<file path="src/rtl/alu_seq.sv">
// Sequential ALU: single-cycle add/sub/logic ops, bit-serial shifts and rotates.
// result/flags are registered and change only on the edge that enters DONE.
module alu_seq #(
   parameter int WIDTH = 8,
   parameter int SHW   = $clog2(WIDTH)
) (
   input  logic             clk,
   input  logic             rst,
   input  logic             start,
   input  logic [3:0]       opcode,
   input  logic [WIDTH-1:0] a,
   input  logic [WIDTH-1:0] b,
   output logic             busy,
   output logic             done,
   output logic [WIDTH-1:0] result,
   output logic [3:0]       flags
);

   typedef enum logic [1:0] {IDLE, SHIFT, DONE} state_t;

   state_t           state_q, state_d;
   logic [2:0]       sop_q, sop_d;   // {opcode[3], opcode[1:0]} of the shift in flight
   logic [WIDTH-1:0] wk_q, wk_d;
   logic [SHW-1:0]   cnt_q, cnt_d;
   logic [WIDTH-1:0] res_q, res_d;
   logic [3:0]       flg_q, flg_d;

   // One shift/rotate step; returns {bit shifted out, new value}.
   function automatic logic [WIDTH:0] step1(input logic [2:0] sop, input logic [WIDTH-1:0] v);
      logic [WIDTH:0] r;
      case (sop[1:0])
         2'b00:   r = {v[WIDTH-1], v[WIDTH-2:0], 1'b0};
         2'b01:   r = {v[0], (sop[2] & v[WIDTH-1]), v[WIDTH-1:1]};
         2'b10:   r = {v[WIDTH-1], v[WIDTH-2:0], v[WIDTH-1]};
         default: r = {v[0], v[0], v[WIDTH-1:1]};
      endcase
      return r;
   endfunction

   function automatic logic [3:0] mkflg(input logic [WIDTH-1:0] r, input logic v, input logic c);
      return {~|r, r[WIDTH-1], v, c};
   endfunction

   logic [WIDTH-1:0] bop;
   logic [WIDTH:0]   sum;
   logic [WIDTH-1:0] alu_res;
   logic             alu_v, alu_c;
   logic [SHW-1:0]   k;
   logic [WIDTH:0]   stp;

   always_comb begin
      bop   = opcode[3] ? ~b : b;
      sum   = {1'b0, a} + {1'b0, bop} + {{WIDTH{1'b0}}, opcode[3]};
      alu_v = 1'b0;
      alu_c = 1'b0;
      case (opcode[1:0])
         2'b00: begin
            alu_res = sum[WIDTH-1:0];
            alu_c   = sum[WIDTH];
            alu_v   = (a[WIDTH-1] == bop[WIDTH-1]) && (sum[WIDTH-1] != a[WIDTH-1]);
         end
         2'b01:   alu_res = a ^ b;
         2'b10:   alu_res = a & b;
         default: alu_res = opcode[3] ? ~(a | b) : (a | b);
      endcase
   end

   assign k   = b[SHW-1:0];
   // The first step is taken from the live inputs on the start edge.
   assign stp = (state_q == IDLE) ? step1({opcode[3], opcode[1:0]}, a) : step1(sop_q, wk_q);

   always_comb begin
      state_d = state_q;
      sop_d   = sop_q;
      wk_d    = wk_q;
      cnt_d   = cnt_q;
      res_d   = res_q;
      flg_d   = flg_q;
      case (state_q)
         IDLE: begin
            if (start) begin
               sop_d = {opcode[3], opcode[1:0]};
               if (!opcode[2]) begin
                  res_d   = alu_res;
                  flg_d   = mkflg(alu_res, alu_v, alu_c);
                  state_d = DONE;
               end else if (k == '0) begin
                  res_d   = a;
                  flg_d   = mkflg(a, 1'b0, 1'b0);
                  state_d = DONE;
               end else if (k == SHW'(1)) begin
                  res_d   = stp[WIDTH-1:0];
                  flg_d   = mkflg(stp[WIDTH-1:0], 1'b0, stp[WIDTH]);
                  state_d = DONE;
               end else begin
                  wk_d    = stp[WIDTH-1:0];
                  cnt_d   = k - SHW'(1);
                  state_d = SHIFT;
               end
            end
         end
         SHIFT: begin
            if (cnt_q == SHW'(1)) begin
               res_d   = stp[WIDTH-1:0];
               flg_d   = mkflg(stp[WIDTH-1:0], 1'b0, stp[WIDTH]);
               state_d = DONE;
            end else begin
               wk_d  = stp[WIDTH-1:0];
               cnt_d = cnt_q - SHW'(1);
            end
         end
         DONE:    state_d = IDLE;
         default: state_d = IDLE;
      endcase
   end

   always_ff @(posedge clk) begin
      if (rst) begin
         state_q <= IDLE;
         sop_q   <= '0;
         wk_q    <= '0;
         cnt_q   <= '0;
         res_q   <= '0;
         flg_q   <= '0;
      end else begin
         state_q <= state_d;
         sop_q   <= sop_d;
         wk_q    <= wk_d;
         cnt_q   <= cnt_d;
         res_q   <= res_d;
         flg_q   <= flg_d;
      end
   end

   assign busy   = (state_q != IDLE);
   assign done   = (state_q == DONE);
   assign result = res_q;
   assign flags  = flg_q;

endmodule
</file>
<file path="config.mk">
export PLATFORM = asap7
export DESIGN_NAME = alu_seq
export DESIGN_NICKNAME = d
export VERILOG_FILES = /design/src/rtl/alu_seq.sv
export SDC_FILE = /design/constraint.sdc
export NUM_CORES = 1
export LEC_CHECK = 0
export ABC_AREA = 0
export BUFFER_PORTS_ARGS = -buffer_cell BUFx2_ASAP7_75t_R
export CAP_MARGIN = 10
export CELL_PAD_IN_SITES_DETAIL_PLACEMENT = 0
export CELL_PAD_IN_SITES_GLOBAL_PLACEMENT = 1
export CORE_ASPECT_RATIO = 0.9
export CORE_MARGIN = 1.5
export CORE_UTILIZATION = 35
export CORNER = TC
export DETAILED_ROUTE_END_ITERATION = 12
export PLACE_DENSITY = 0.75
export SETUP_SLACK_MARGIN = 2.0
export SKIP_CTS_REPAIR_TIMING = 1
export SYNTH_ARGS = -nofsm -noshare
export SYNTH_HDL_FRONTEND = slang
export SYNTH_SLANG_ARGS = --single-unit
</file>
<file path="constraint.sdc">
# times in ps, capacitances in fF
create_clock -name clk -period 620 [get_ports clk]
set_clock_uncertainty 20 [all_clocks]
set_input_delay 31 -clock clk [delete_from_list [all_inputs] [get_ports clk]]
set_output_delay 31 -clock clk [all_outputs]
set_load 5 [all_outputs]
</file>
<file path="asap7_excerpts/config.mk">
# Excerpt of asap7/config.mk
# The design's config.mk overrides what is set with ?=.
export DONT_USE_CELLS          = *x1p*_ASAP7* *xp*_ASAP7*
export DONT_USE_CELLS          += SDF* ICG*
export PLACE_DENSITY ?= 0.60
export MIN_ROUTING_LAYER       ?= M2
export MIN_CLK_ROUTING_LAYER   ?= M4
export MAX_ROUTING_LAYER       ?= M7
</file>
<file path="asap7_excerpts/tech.lef">
# Excerpt of asap7/lef/asap7_tech_1x_201209.lef
LAYER M1
  TYPE ROUTING ;
  DIRECTION VERTICAL ;
  PITCH 0.036 ;
  WIDTH 0.018 ;
END M1
LAYER M2
  TYPE ROUTING ;
  DIRECTION HORIZONTAL ;
  WIDTH 0.018 ;
  PITCH 0.045 0.036 ;
END M2
LAYER M3
  TYPE ROUTING ;
  DIRECTION VERTICAL ;
  PITCH 0.036 ;
  WIDTH 0.018 ;
END M3
LAYER M4
  TYPE ROUTING ;
  DIRECTION HORIZONTAL ;
  PITCH 0.048 ;
  WIDTH 0.024 ;
END M4
LAYER M5
  TYPE ROUTING ;
  DIRECTION VERTICAL ;
  PITCH 0.048 ;
  WIDTH 0.024 ;
END M5
LAYER M6
  TYPE ROUTING ;
  DIRECTION HORIZONTAL ;
  PITCH 0.064 ;
  WIDTH 0.032 ;
END M6
LAYER M7
  TYPE ROUTING ;
  DIRECTION VERTICAL ;
  PITCH 0.064 ;
  WIDTH 0.032 ;
  TYPE ROUTING ;
  DIRECTION VERTICAL ;
END M7
# Excerpt of asap7/lef/asap7sc7p5t_28_R_1x_220121a.lef
SITE asap7sc7p5t
  CLASS CORE ;
  SIZE 0.054 BY 0.270 ;
END asap7sc7p5t
</file>
<file path="asap7_excerpts/setRC.tcl">
# Excerpt of asap7/setRC.tcl
# Resistance in kohm and capacitance in fF, per um of wire. Final timing uses extracted values instead.
set_layer_rc -layer M2 -resistance 4.62311E-02 -capacitance 1.84542E-01
set_layer_rc -layer M3 -resistance 3.63251E-02 -capacitance 1.53955E-01
set_layer_rc -layer M4 -resistance 2.03083E-02 -capacitance 1.89434E-01
set_layer_rc -layer M5 -resistance 1.93005E-02 -capacitance 1.71593E-01
set_layer_rc -layer M6 -resistance 1.18619E-02 -capacitance 1.76146E-01
set_layer_rc -layer M7 -resistance 1.25311E-02 -capacitance 1.47030E-01
set_wire_rc -signal -resistance 3.23151E-02 -capacitance 1.73323E-01
set_wire_rc -clock -resistance 5.13971E-02 -capacitance 1.44549E-01
</file>
<file path="asap7_excerpts/cells.lib">
/* An excerpt, not the whole library; the values are those that the flow read. Cells: for some kinds
   of gate, the type with the most instances after synthesis of run 1. It also covers part of the
   worst setup path after synthesis of run 1. Some of that path's arcs have their delay table, in
   full. Of an arc's conditions, only those that set its delay on the path are kept. Units and
   nominal conditions, the same in each file, are given once. Other cells, attributes and tables are
   omitted. */
/* asap7/lib/NLDM/asap7sc7p5t_AO_RVT_TT_nldm_211120.lib.gz */
library (asap7sc7p5t_AO_RVT_TT_nldm_211120) {
  delay_model : table_lookup;
  capacitive_load_unit (1,ff);
  leakage_power_unit : "1pW";
  time_unit : "1ps";
  voltage_unit : "1V";
  input_threshold_pct_fall : 50;
  input_threshold_pct_rise : 50;
  nom_temperature : 25;
  nom_voltage : 0.7;
  output_threshold_pct_fall : 50;
  output_threshold_pct_rise : 50;
  slew_lower_threshold_pct_fall : 10;
  slew_lower_threshold_pct_rise : 10;
  slew_upper_threshold_pct_fall : 90;
  slew_upper_threshold_pct_rise : 90;
  operating_conditions (PVT_0P7V_25C) {
    process : 1;
    temperature : 25;
    voltage : 0.7;
  }
  lu_table_template (delay_template_7x7_x1) {
    variable_1 : input_net_transition;
    variable_2 : total_output_net_capacitance;
  }
  cell (AO21x1_ASAP7_75t_R) {
    area : 0.08748;
    leakage_power () {
      value : 121.333;
    }
    pin (Y) {
      direction : output;
      function : "(A1 * A2) + (B)";
    }
    pin (A1) {
      direction : input;
      capacitance : 0.556025;
    }
    pin (A2) {
      direction : input;
      capacitance : 0.57002;
    }
    pin (B) {
      direction : input;
      capacitance : 0.570737;
    }
  }
  cell (AO32x1_ASAP7_75t_R) {
    area : 0.11664;
    pin (Y) {
      direction : output;
      function : "(A1 * A2 * A3) + (B1 * B2)";
      timing () {
        related_pin : "B1";
        timing_sense : positive_unate;
        timing_type : combinational;
        when : "(A1 * A2 * !A3 * B2)";
        cell_fall (delay_template_7x7_x1) {
          index_1 ("5, 10, 20, 40, 80, 160, 320");
          index_2 ("0.72, 1.44, 2.88, 5.76, 11.52, 23.04, 46.08");
          values ( \
            "28.1341, 31.5512, 37.2721, 47.3542, 66.3508, 103.86, 178.565", \
            "29.5465, 33.0748, 38.6973, 48.7076, 67.7304, 105.217, 179.944", \
            "32.463, 35.9005, 41.6236, 51.7072, 70.7364, 108.23, 182.956", \
            "38.9899, 42.4135, 48.0494, 58.1368, 77.1739, 114.661, 189.391", \
            "48.9623, 52.5583, 58.47, 68.7545, 87.906, 125.388, 200.053", \
            "62.83, 66.6937, 72.8497, 83.2436, 102.449, 140.196, 214.97", \
            "81.551, 85.9403, 92.5826, 103.306, 122.666, 160.253, 235.285" \
          );
        }
      }
    }
    pin (A1) {
      direction : input;
      capacitance : 0.502399;
    }
    pin (A2) {
      direction : input;
      capacitance : 0.416872;
    }
    pin (A3) {
      direction : input;
      capacitance : 0.465327;
    }
    pin (B1) {
      direction : input;
      capacitance : 0.443051;
    }
    pin (B2) {
      direction : input;
      capacitance : 0.401133;
    }
  }
}
/* asap7/lib/NLDM/asap7sc7p5t_INVBUF_RVT_TT_nldm_220122.lib.gz */
library (asap7sc7p5t_INVBUF_RVT_TT_nldm_211120) {
  cell (INVx1_ASAP7_75t_R) {
    area : 0.04374;
    leakage_power () {
      value : 51.1588;
    }
    pin (Y) {
      direction : output;
      function : "!A";
    }
    pin (A) {
      direction : input;
      capacitance : 0.619928;
    }
  }
}
/* asap7/lib/NLDM/asap7sc7p5t_OA_RVT_TT_nldm_211120.lib.gz */
library (asap7sc7p5t_OA_RVT_TT_nldm_211120) {
  cell (OA211x2_ASAP7_75t_R) {
    area : 0.11664;
    leakage_power () {
      value : 158.446;
    }
    pin (Y) {
      direction : output;
      function : "(A1 * B * C) + (A2 * B * C)";
    }
    pin (A1) {
      direction : input;
      capacitance : 0.488092;
    }
    pin (A2) {
      direction : input;
      capacitance : 0.516908;
    }
    pin (B) {
      direction : input;
      capacitance : 0.393812;
    }
    pin (C) {
      direction : input;
      capacitance : 0.404454;
    }
  }
}
/* asap7/lib/NLDM/asap7sc7p5t_SIMPLE_RVT_TT_nldm_211120.lib.gz */
library (asap7sc7p5t_SIMPLE_RVT_TT_nldm_211120) {
  lu_table_template (delay_template_7x7_x1) {
    variable_1 : input_net_transition;
    variable_2 : total_output_net_capacitance;
  }
  cell (FAx1_ASAP7_75t_R) {
    area : 0.20412;
    pin (CON) {
      direction : output;
      function : "(!A * !B) + (!A * !CI) + (!B * !CI)";
      timing () {
        related_pin : "B";
        timing_sense : negative_unate;
        timing_type : combinational;
        when : "(!A * CI)";
        cell_rise (delay_template_7x7_x1) {
          index_1 ("5, 10, 20, 40, 80, 160, 320");
          index_2 ("0.72, 1.44, 2.88, 5.76, 11.52, 23.04, 46.08");
          values ( \
            "20.7294, 26.5292, 37.8687, 60.2859, 104.902, 193.974, 371.953", \
            "22.0323, 27.8644, 39.2851, 61.7625, 106.419, 195.523, 373.518", \
            "25.1712, 31.0582, 42.4856, 65.0766, 109.92, 198.8, 376.758", \
            "31.3969, 37.3889, 48.8179, 71.462, 115.987, 204.983, 383.017", \
            "40.8673, 48.7859, 62.1696, 84.9943, 129.449, 218.753, 396.811", \
            "53.9354, 64.2032, 82.0379, 110.416, 156.685, 245.6, 424.186", \
            "71.8345, 85.1595, 108.977, 146.849, 206.758, 299.772, 477.498" \
          );
        }
      }
    }
    pin (SN) {
      direction : output;
      function : "(A * B * !CI) + (A * !B * CI) + (!A * B * CI) + (!A * !B * !CI)";
    }
    pin (A) {
      direction : input;
      capacitance : 1.82696;
    }
    pin (B) {
      direction : input;
      capacitance : 1.99671;
    }
    pin (CI) {
      direction : input;
      capacitance : 1.49446;
    }
  }
  cell (NAND2x1_ASAP7_75t_R) {
    area : 0.08748;
    leakage_power () {
      value : 91.2355;
    }
    pin (Y) {
      direction : output;
      function : "(!A) + (!B)";
    }
    pin (A) {
      direction : input;
      capacitance : 0.990183;
    }
    pin (B) {
      direction : input;
      capacitance : 0.990331;
    }
  }
}
</file>
## Word level (Yosys, flattened, before mapping)

Cells that the tools add are included.

- Flip-flop bits (word level): 28
- Input bits: 23
- Output and inout port bits: 14
- Word-level logic and storage cells: 89

- Add/subtract/negate cells: 4
- Equal/unequal tests: 17
- Multiplexer cells: 38
- Bitwise gates (word level): 7
- Reductions and logical operators: 17

Operators by type and width:

| kind | number |
|---|---|
| two-way mux 8 bit | 12 |
| one-hot mux 9 bit (3 select lines) | 2 |
| one-hot mux 8 bit (2 select lines) | 2 |
| one-hot mux 8 bit (3 select lines) | 1 |
| OR reduction 8 bit | 3 |
| two-way mux 4 bit | 5 |
| inverter 8 bit | 2 |
| two-way mux 3 bit | 5 |
| != test 2 bit, second input constant | 6 |
| two-way mux 2 bit | 5 |
| adder 8 x 8 -> 9 bit | 1 |
| adder 9 x 1 -> 9 bit | 1 |
| two-way mux 9 bit | 1 |
| bitwise AND 8 bit | 1 |
| bitwise OR 8 bit | 1 |
| one-hot mux 4 bit (2 select lines) | 1 |
| bitwise XOR 8 bit | 1 |
| == test 2 x 1 -> 1 bit, second input constant | 3 |
| == test 2 bit, second input constant | 3 |
| == test 3 x 1 -> 1 bit, second input constant | 2 |
| zero test 2 bit | 3 |
| one-hot mux 3 bit (2 select lines) | 1 |
| AND reduction 6 bit | 1 |
| subtractor 3 x 1 -> 3 bit, second input constant | 2 |
| 12 further kinds | 18 |

## Logic depth before layout (Yosys ltp)

Gate-level depths: netlist of run 1.

- Depth in word-level cells: 10
- Depth in mapped cells: 16
- Gate-level depth less buffers: 13

## Worst setup path after synthesis of run 1

No wires, ideal clock.

- Path kind: input to register
- Start point: in opcode[3]
- End point: reg flg_q[3] (netlist: flags[3])
- Library setup time: 21.6 ps
- Arrival: 451.8 ps
- Slack: 126.6 ps
- Cell stages on the path: 15
- Buffers on the path: 4
- Cells stage by stage: BUFx6f > BUFx6f > BUFx3 > XOR2x2 > FAx1 > BUFx2 > NAND2x1 > MAJx2 > AO32x1 > OR4x1 > AO32x1 > AO221x1 > OR4x1 > OR3x1 > AOI211x1

- Cells in the longest elaborated chain, start to end: 10

RTL lines:

| what | RTL line | RTL |
|---|---|---|
| from (decl) | 10 | `input logic [3:0] opcode,` |
| parallel branches: the longest is 9 deep, another holds adder 8 x 8 -> 9 bit | -- |  |
| one-hot mux 4 bit (2 select lines) * | 79 | `case (state_q)` |
| to (signal assigned) | 131 | `flg_q <= flg_d;` |
| to (decl) | 26 | `logic [3:0] flg_q, flg_d;` |

Mark *: on every way between the ends. The select of a mux whose other input is x is not followed.
A chain may end at the register's enable or synchronous reset.

## Worst setup path after layout of run 1

- Start point: in b[0]
- End point: reg flg_q[3] (netlist: flags[3])

- Cells in the longest elaborated chain, start to end: 10

RTL lines:

| what | RTL line | RTL |
|---|---|---|
| from (decl) | 12 | `input logic [WIDTH-1:0] b,` |
| inverter 8 bit | 52 | `bop = opcode[3] ? ~b : b;` |
| two-way mux 8 bit | 52 |  |
| adder 8 x 8 -> 9 bit | 53 | `sum = {1'b0, a} + {1'b0, bop} + {{WIDTH{1'b0}}, opcode[3]};` |
| adder 9 x 1 -> 9 bit | 53 |  |
| one-hot mux 8 bit (3 select lines) | 56 | `case (opcode[1:0])` |
| OR reduction 8 bit | 41 | `return {~\|r, r[WIDTH-1], v, c};` |
| zero test 1 bit | 41 |  |
| two-way mux 4 bit | 83 | `if (!opcode[2]) begin` |
| two-way mux 4 bit | 81 | `if (start) begin` |
| one-hot mux 4 bit (2 select lines) | 79 |  |

Several ways; a longest one is shown, not always the timed one. The select of a mux whose other input is x is not followed.

## Use of the excerpt's cells after synthesis of run 1

Cells by type:

| cell type | number | total area (µm²) |
|---|---|---|
| AO21x1 | 55 | 4.811 |
| INVx1 | 45 | 1.968 |
| OA211x2 | 44 | 5.132 |
| NAND2x1 | 39 | 3.412 |
| AO32x1 | 13 | 1.516 |
| FAx1 | 1 | 0.204 |
| other types (36) | 266 | 33.928 |
| total | 463 | 50.972 |

## Cell delays on the worst setup path before layout of run 1

No wires, ideal clock.

- Path kind: input to register
- Arrival at the input port: 31.0 ps

Arc by arc:

| cell type | timing arc | edges | input slew (ps) | fanout | load (fF) | arc delay (ps) |
|---|---|---|---|---|---|---|
| BUFx6f | A -> Y | fall -> fall | 0.0 | 7 | 6.18 | 16.5 |
| BUFx6f | A -> Y | fall -> fall | 11.7 | 10 | 5.49 | 20.3 |
| BUFx3 | A -> Y | fall -> fall | 11.0 | 10 | 7.08 | 26.2 |
| XOR2x2 | A -> Y | fall -> fall | 20.3 | 1 | 2.00 | 32.3 |
| FAx1 | B -> CON | fall -> rise | 13.8 | 1 | 0.53 | 21.7 |
| BUFx2 | A -> Y | rise -> rise | 33.0 | 7 | 5.30 | 34.2 |
| NAND2x1 | B -> Y | rise -> fall | 27.3 | 2 | 1.52 | 14.8 |
| MAJx2 | C -> Y | fall -> fall | 17.3 | 5 | 3.37 | 35.4 |
| AO32x1 | A2 -> Y | fall -> fall | 18.9 | 4 | 3.42 | 42.6 |
| OR4x1 | D -> Y | fall -> fall | 29.2 | 1 | 0.44 | 39.6 |
| AO32x1 | B1 -> Y | fall -> fall | 12.2 | 1 | 0.52 | 29.2 |
| AO221x1 | B1 -> Y | fall -> fall | 10.6 | 2 | 1.16 | 30.5 |
| OR4x1 | A -> Y | fall -> fall | 15.3 | 1 | 0.55 | 32.8 |
| OR3x1 | C -> Y | fall -> fall | 12.9 | 1 | 0.91 | 30.6 |
| AOI211x1 | A2 -> Y | fall -> rise | 13.2 | 1 | 0.56 | 14.1 |

- Arrival: 451.8 ps
- Required time: 578.4 ps
- Slack: 126.6 ps

==> impl_metrics.json, run 1 <==
{
  "post_synth_inst_count": 463,
  "worst_r2r_endpoint": "flags[3]",
  "drt_pass1_iterations": 4,
  "netlist_top_cells_area": "DFFHQNx1 15%, OA211x2 10%, AO21x1 9.4%",
  "area_growth_pct": 5.29,
  "min_path_cells": 3,
  "fin_area_um2": 53.7,
  "crit_type": "input port to register",
  "async_reset_ff_share_pct": 0,
  "min_period_over_period_pct": 72.8,
  "syn_nets": 487,
  "hp-start": "b[0]",
  "drtIter0Drc": 179,
  "yosys.area.top_type_share_pct": 15.4,
  "ir_worst_vdd_mv": 1.57,
  "port_buffers": 36,
  "die_width_um": 15.7,
  "rsz0062_at_grt": "no",
  "diodes": 0,
  "gr-total-overflow": 0,
  "root_buffer": "BUFx4",
  "place_congestion": 0.573,
  "core_area_um2": 140,
  "r2r-start": "state_q[1]",
  "rr_worst_depth": 9,
  "status": "finished clean",
  "grt_pass1_wl_um": 1940,
  "p_per_area_nw_per_um2": 3990,
  "clk_latency_ps": 55,
  "worst_pin_slew_ps": 142,
  "critPathMaxFanout": 10,
  "finalNetCount": 495,
  "fp-row-count": 41,
  "cts.clk_slew.worst_paths_ps": 29,
  "fmax_mhz": 2220,
  "ys_top_cells_by_count": "55 x AO21x1, 45 x INVx1, 44 x OA211x2, 39 x NAND2x1, 31 x BUFx2",
  "critical_path_required_ps": 644,
  "die-area_um2": 227,
  "vias_per_cell": 7.93,
  "ant_nets": 0,
  "num_vias": 4379,
  "htreeDepth": 1,
  "synth_top_flop_cell": "DFFHQNx1",
  "grt_max_degree": 33,
  "yosys.cell_count.top_type": "AO21x1",
  "slew_violations": 0,
  "post_dp_cell_area_um2": 52.7,
  "p_leak_nw": 42.1,
  "cts_buffer_depth": 2,
  "drv_cap": 0,
  "synth_area_leader_cell": "DFFHQNx1",
  "hold_path.class": "input port to register",
  "crit_arrival_ps": 475,
  "grt_pass1_vias": 3910,
  "seq_area_frac_synth_pct": 15.4,
  "die_height_um": 14.4,
  "setup_viol": 0,
  "cts_tree": "done",
  "dp_hpwl_um": 935,
  "layout-drive-gt1-share_pct": 38.3,
  "yosys_warnings": 1,
  "routed_wl_um": 1240,
  "fin_crit_ps": 451,
  "synth_seq_cells": 27,
  "yosysUniqueCellTypes": 42,
  "synth.avg_cell_area_um2": 0.110,
  "clock_sink_count": 27,
  "drc": 0,
  "grt_usage_pct": 6.33,
  "holdPathEnd": "cnt_q[0]",
  "startpoint_type": "input port",
  "syn_area_um2": 51.0,
  "initial_core_util_pct": 36.3,
  "io_pins": 37,
  "finalSetupTns_ps": 0,
  "reg2reg_slack_ps": 174,
  "tritoncts.num_buffers": 3,
  "critPathCaptureType": "register",
  "wire_per_inst_um": 2.24,
  "slew_headroom_pct": 55.8,
  "finalHoldViolCount": 0
}
how the worst max path moves through the flow:
stage / from / depth (start not counted) / endpoint
CTS: b[0] / 14 / flags[3]
finish: b[0] / 13 / flags[3]
global placement: b[0] / 14 / flags[3]
floorplan: opcode[3] / 15 / flags[3]
detailed placement: b[0] / 13 / flags[3]
global route: b[0] / 14 / flags[3]
power breakdown:
part	switching, mW	internal (mW)
sequential	0.00483	0.0599
combinational	0.0583	0.0497
clock	0.0166	0.0248
total	0.0798	0.134
through the flow:
step	hold WS, ps	std cells	utilization, %	total power, mW	setup WS [ps]
global placement	42.7	545	37.5	0.174	115
CTS	-21.4	549	38.0	0.214	171
detailed placement	42.3	545	37.5	0.174	109
global route	4.09	552	38.2	0.221	153
floorplan	35.2	463	-	0.162	127
finish	3.66	552	38.2	0.214	169
worst max-delay path: stages:
cell and delay [ps]:
BUFx2 29, NAND2x1 31, OAI21x1 19, FAx1 65, NAND2x1 26, MAJx2 41
AO32x1 45, OR4x1 41, AO32x1 31, AO221x1 32, OR4x1 35, OR3x1 31
AOI211x1 15
final cells by class:
| type | instances | area (µm²) |
|---|---|---|
| fill | 721 | 86.8 |
| timing repair buffer | 43 | 3.19 |
| sequential | 27 | 7.87 |
| inverter | 46 | 2.03 |
| multi-input combinational | 350 | 37.4 |
| tap | 82 | 2.39 |
| clock buffer | 4 | 0.744 |
kinds of logic after synthesis:
family	after synthesis	synth area share (%)
and+or+nand+nor	157	28.0
buffers and inverters	86	11.1
adders and majority gates	3	0.915
AOI/OAI and AO/OA	174	39.5
xor gates and xnor gates	16	5.03
DFF	27	15.4
registers in the layout (all words and copies together) (netlist names):
| name | flops |
|---|---|
| wk_q | 8 |
| result | 7 |
| flags | 4 |
| cnt_q | 3 |
| sop_q | 3 |
| state_q | 2 |
layout by cell type, fill, tap and decap left out, types with 6 or more instances in the layout:
cell type and count:
AO32x1 13, OA21x2 11, AND3x1 13, XNOR2x2 6, AO221x1 13, OR3x1 18
AO21x1 55, AND4x1 7, OA211x2 44, OR2x2 18, OR4x1 11, INVx1 45
OAI21x1 10, BUFx2 39, XOR2x2 10, AND2x2 29, DFFHQNx1 27, NOR2x1 17
NAND2x1 39
metal layers:
| layer | GRT usage [%] | wire length (µm) | vias up |
|---|---|---|---|
| M2 | 16.5 | 547 | 2405 |
| M6 | 0 | 0 | 0 |
| M7 | 0 | 0 | - |
| M3 | 12.1 | 557 | 269 |
| M5 | 0.819 | 15 | 0 |
| M1 | - | - | 1690 |
| M4 | 1.28 | 118 | 15 |
Note: power is estimated with default switching activity, not from simulation.
==> run 2, diff against run 1 <==
- clock period: 620 -> 460 ps (I/O delays scaled with it)
==> run 2 against run 1 <==
Net effect: count of clock-buffer cells in the layout did not move; cell count rose by 2.5%; sequential share of layout area fell by 0.36 points; global-route usage rose by 0.21 points; die area did not move; combinational power rose by 41%; critical endpoint unchanged; via count rose by 2.6%; power rose by 38%; largest cell class unchanged; core utilization rose by 0.95 points; wire length rose by 3.4%.
==> impl_metrics.json, run 2 (synthesis gave the netlist of run 1 again) <==
{
  "htreeDepth": 1,
  "fp-row-count": 41,
  "finalHoldViolCount": 0,
  "vias_per_cell": 7.94,
  "clock_sink_count": 27,
  "port_buffers": 36,
  "dpl_worst_slack_ps": 7.68,
  "drv_cap": 0,
  "slew_violations": 0,
  "regMostFlops": "wk_q",
  "min_period_over_period_pct": 89.8,
  "setup_ws_ps": 46.8,
  "die-area_um2": 227,
  "critPathMaxFanout": 11,
  "grt_max_degree": 30,
  "place_congestion": 0.564,
  "cp_cell_sequence": "AND2x2 -> INVx1 -> OA211x2 -> AO21x1 -> OR4x1 -> OR5x1 -> AO21x1 -> OA211x2 -> AOI211x1",
  "fmax_mhz": 2420,
  "top_layer": "M5",
  "core_area_um2": 140,
  "worst_pin_slew_ps": 142,
  "fin_crit_ps": 413,
  "cts_tree": "done",
  "drc": 0,
  "grt_usage_pct": 6.54,
  "crit_buf_inv": 1,
  "diodes": 0,
  "ant_nets": 0,
  "io_pins": 37,
  "critical_path_required_ps": 486,
  "routed_wl_um": 1280,
  "p_per_area_nw_per_um2": 5360,
  "drtIter0Drc": 157,
  "largest_register_ffs": 8,
  "multi_input_area_um2": 37.5,
  "layout_common_cells": "55 x AO21x1, 44 x INVx1, 44 x OA211x2, 40 x BUFx2, 38 x NAND2x1",
  "initial_core_util_pct": 36.3,
  "wire_per_inst_um": 2.26,
  "root_buffer": "BUFx4",
  "crit_arrival_ps": 439,
  "setup_viol": 0,
  "status": "finished clean",
  "seq_area_um2": 7.87,
  "finalPower_uw": 295,
  "hold_path.class": "input port to register",
  "die_width_um": 15.7,
  "dp_hpwl_um": 969,
  "grt_pass1_vias": 4024,
  "crit_family": "compound AO/OA/AOI/OAI gates",
  "cts_buffer_depth": 2,
  "dr_wl_m3_um": 587,
  "p_leak_nw": 43.8,
  "startpoint_type": "register",
  "critPathSlowestCell": "DFFHQNx1",
  "max_stage_delay_ps": 76,
  "cts.clk_slew.worst_paths_ps": 31,
  "layout_commonest_cell": "AO21x1",
  "area_growth_pct": 7.92,
  "slew_headroom_pct": 55.5,
  "ir_worst_vdd_mv": 1.99,
  "layout-drive-gt1-share_pct": 40.5,
  "fillers": 743,
  "gr-total-overflow": 0,
  "m4RoutedLength_um": 138,
  "rsz0062_at_grt": "no",
  "wl_m2_um": 534,
  "finalNetCount": 509,
  "drt_pass1_iterations": 4,
  "clk_latency_ps": 56,
  "grt_pass1_wl_um": 2000,
  "num_vias": 4493,
  "tritoncts.num_buffers": 3,
  "critPathCaptureType": "register",
  "crit_type": "register to register",
  "die_height_um": 14.4
}
run 2: cell count changes in the layout (fill, tap and decap cells not counted):
cell	change
BUFx6f	+1
INVx1	-1
INVx2	+1
NAND2x1	-1
NAND2x2	+1
BUFx2	+1
BUFx3	+12
run 2: path summary, 6_finish.rpt:
kind	from	to	depth (start not counted)	slack, ps
setup / recovery	state_q[1]	flags[3]	9	47
hold / removal	start	sop_q[2]	3	0.4
setup reg to reg	state_q[1]	flags[3]	9	47
hold reg to reg	result[2]	result[2]	1	42
run 2: routing by layer:
metal  up-vias  GRT usage (%)
M7           -              0
M3         316           12.6
M4          21           1.23
M2        2438           17.0
M5           0          0.908
M6           0              0
M1        1718              -
run 2: final cells by class:
cell class                 instances  area share [%]
inverter                          46            3.71
sequential                        27            14.3
clock buffer                       4            1.35
timing repair buffer              57            8.11
multi-input combinational        350            68.2
tap                               82            4.35
run 2: power breakdown:
group	total (mW)	switching (mW)	internal [mW]
clock network	0.0565	0.0230	0.0335
logic	0.152	0.0814	0.0704
registers	0.0866	0.00586	0.0807
total	0.295	0.110	0.185
run 2: tightest hold or removal path, cell delays in order:
cell and delay (ps):
BUFx2 19, NAND2x1 17, OA211x2 34
run 2: per-stage QoR:
stage | TNS, ps | area [µm²] | hold WS (ps) | std cells | utilization, %
global placement | 0 | 54.0 | 35.5 | 558 | 38.4
CTS | 0 | 54.7 | -27.7 | 562 | 39.0
floorplan | -6.85 | 51.5 | 27.2 | 463 | -
global route | 0 | 55.0 | 1.43 | 566 | 39.2
finish | 0 | 55.0 | 0.379 | 566 | 39.2
detailed placement | 0 | 54.0 | 37.4 | 558 | 38.4
==> run 3, diff against run 2 <==
- clock period: 460 -> 490 ps (I/O delays scaled with it)
==> run 3 against run 2 <==
Net effect: critical endpoint is now cnt_q[0]; sequential cell count unchanged; via count decreased by 0.78%; global-route usage decreased by 0.17 points; register-to-register slack improved by 26 ps; maximum frequency decreased by 1.0%; clock power decreased by 6.2%; sequential share of layout area increased by 0.13 points; sequential power decreased by 6.1%; design area decreased by 0.93%; first-iteration DRC count increased by 11%; largest power group unchanged; worst hold slack improved by 0.64 ps.
==> impl_metrics.json, run 3 (synthesis gave the netlist of run 1 again) <==
{
  "setup_ws_ps": 72.4,
  "cts_tree": "done",
  "slew_violations": 0,
  "p_seq_share_pct": 29.6,
  "hold_path.class": "input port to register",
  "hold_slack_ps": 1.02,
  "layout_common_cells": "55 x AO21x1, 45 x INVx1, 44 x OA211x2, 40 x BUFx2, 39 x NAND2x1",
  "slew_headroom_pct": 56.4,
  "dr_wl_m3_um": 553,
  "clock_sink_count": 27,
  "wire_per_inst_um": 2.25,
  "ir_worst_vdd_mv": 1.79,
  "cp_cell_sequence": "AND2x2 -> BUFx3 -> NAND2x1 -> OA21x2 -> AO21x1 -> INVx1 -> OA211x2 -> AOI211x1",
  "cts_buffer_depth": 2,
  "critical_path_required_ps": 515,
  "grt_usage_pct": 6.37,
  "p_per_area_nw_per_um2": 5040,
  "place_congestion": 0.581,
  "p_leak_nw": 43.1,
  "htreeDepth": 1,
  "critPathCaptureType": "register",
  "grt_pass1_vias": 3842,
  "num_vias": 4458,
  "drtIter0Drc": 175,
  "worst_pin_slew_ps": 140,
  "startpoint_type": "register",
  "setup_viol": 0,
  "root_buffer": "BUFx4",
  "max_stage_delay_ps": 74,
  "m4RoutedLength_um": 141,
  "power_frac_comb_pct": 51.1,
  "finalHoldViolCount": 0,
  "grt_max_degree": 29,
  "finalSetupTns_ps": 0,
  "area_growth_pct": 6.92,
  "routed_wl_um": 1270,
  "wl_m2_um": 554,
  "crit_family": "compound AO/OA/AOI/OAI gates",
  "rsz0062_at_grt": "no",
  "dp_hpwl_um": 967,
  "crit_type": "register to register",
  "p_int_uw": 172,
  "regMostFlops": "wk_q",
  "critPathMaxFanout": 18,
  "rr_worst_depth": 8,
  "critPathSlowestCell": "DFFHQNx1",
  "layout_commonest_cell": "AO21x1",
  "status": "finished clean",
  "drc": 0,
  "diodes": 0,
  "fp-row-count": 41,
  "die_width_um": 15.7,
  "power_frac_clock_pct": 19.3,
  "ant_nets": 0,
  "crit_buf_inv": 2,
  "port_buffers": 36,
  "min_path_cells": 3,
  "layout-drive-gt1-share_pct": 39.5,
  "vias_per_cell": 7.95,
  "finalNetCount": 504,
  "io_pins": 37,
  "grt_pass1_wl_um": 1940,
  "crit_arrival_ps": 443,
  "drt_pass1_iterations": 3,
  "die-area_um2": 227,
  "core_area_um2": 140,
  "cts.clk_slew.worst_paths_ps": 30,
  "fin_crit_ps": 418,
  "crit_cells": 8,
  "clk_latency_ps": 56,
  "largest_register_ffs": 8,
  "dpl_worst_slack_ps": 32.4,
  "netSwitchingFraction_pct": 37.3,
  "fmax_mhz": 2390,
  "min_period_over_period_pct": 85.2,
  "drv_cap": 0,
  "initial_core_util_pct": 36.3,
  "tritoncts.num_buffers": 3,
  "die_height_um": 14.4,
  "p_sw_uw": 102,
  "gr-total-overflow": 0
}
==> run 3: changes by cell type in the layout (fill, tap and decap cells not counted), sizes merged <==
cell / delta
BUF: -5
==> run 3: routing by layer <==
layer,vias to the layer above,track usage [%],part of all wire [%]
M1,1708,-,-
M2,2445,17.2,44
M3,291,11.7,44
M4,14,1.37,11
M5,0,0.730,1.2
M6,0,0,0
M7,-,0,0
==> run 3: cell type report <==
class,count,area (µm²)
repair buffers,52,4.02
clock buffers,4,0.744
fillers,710,86.0
well taps,82,2.39
multi-input cells,350,37.4
flip-flops and latches,27,7.87
inverters,46,2.03
==> run 3: final timing paths <==
path / from / end / slack [ps]
setup / recovery: state_q[1] / cnt_q[0] / 72
hold / removal: start / sop_q[2] / 1
setup reg to reg: state_q[1] / cnt_q[0] / 72
hold reg to reg: result[2] / result[2] / 43
==> run 3: through the flow <==
| step | util (%) | area (µm²) | std cells | power [mW] |
|---|---|---|---|---|
| after floorplan | - | 51.0 | 463 | 0.205 |
| after global placement | 38.1 | 53.5 | 553 | 0.222 |
| after detailed placement | 38.1 | 53.5 | 553 | 0.223 |
| after CTS | 38.6 | 54.2 | 557 | 0.274 |
| after global routing | 38.8 | 54.5 | 561 | 0.284 |
| final | 38.8 | 54.5 | 561 | 0.275 |
==> run 3: power by group through the flow <==
stage | Sequential [mW] | Combinational [mW] | Clock [mW]
global placement | 0.0841 | 0.138 | 0
CTS | 0.0813 | 0.139 | 0.0533
global route | 0.0817 | 0.147 | 0.0551
floorplan | 0.0833 | 0.122 | 0
finish | 0.0813 | 0.140 | 0.0530
detailed placement | 0.0841 | 0.139 | 0
==> run 3: worst min-delay path, stage by stage <==
cell and delay [ps]:
BUFx2 19, NAND2x1 16, OA211x2 34
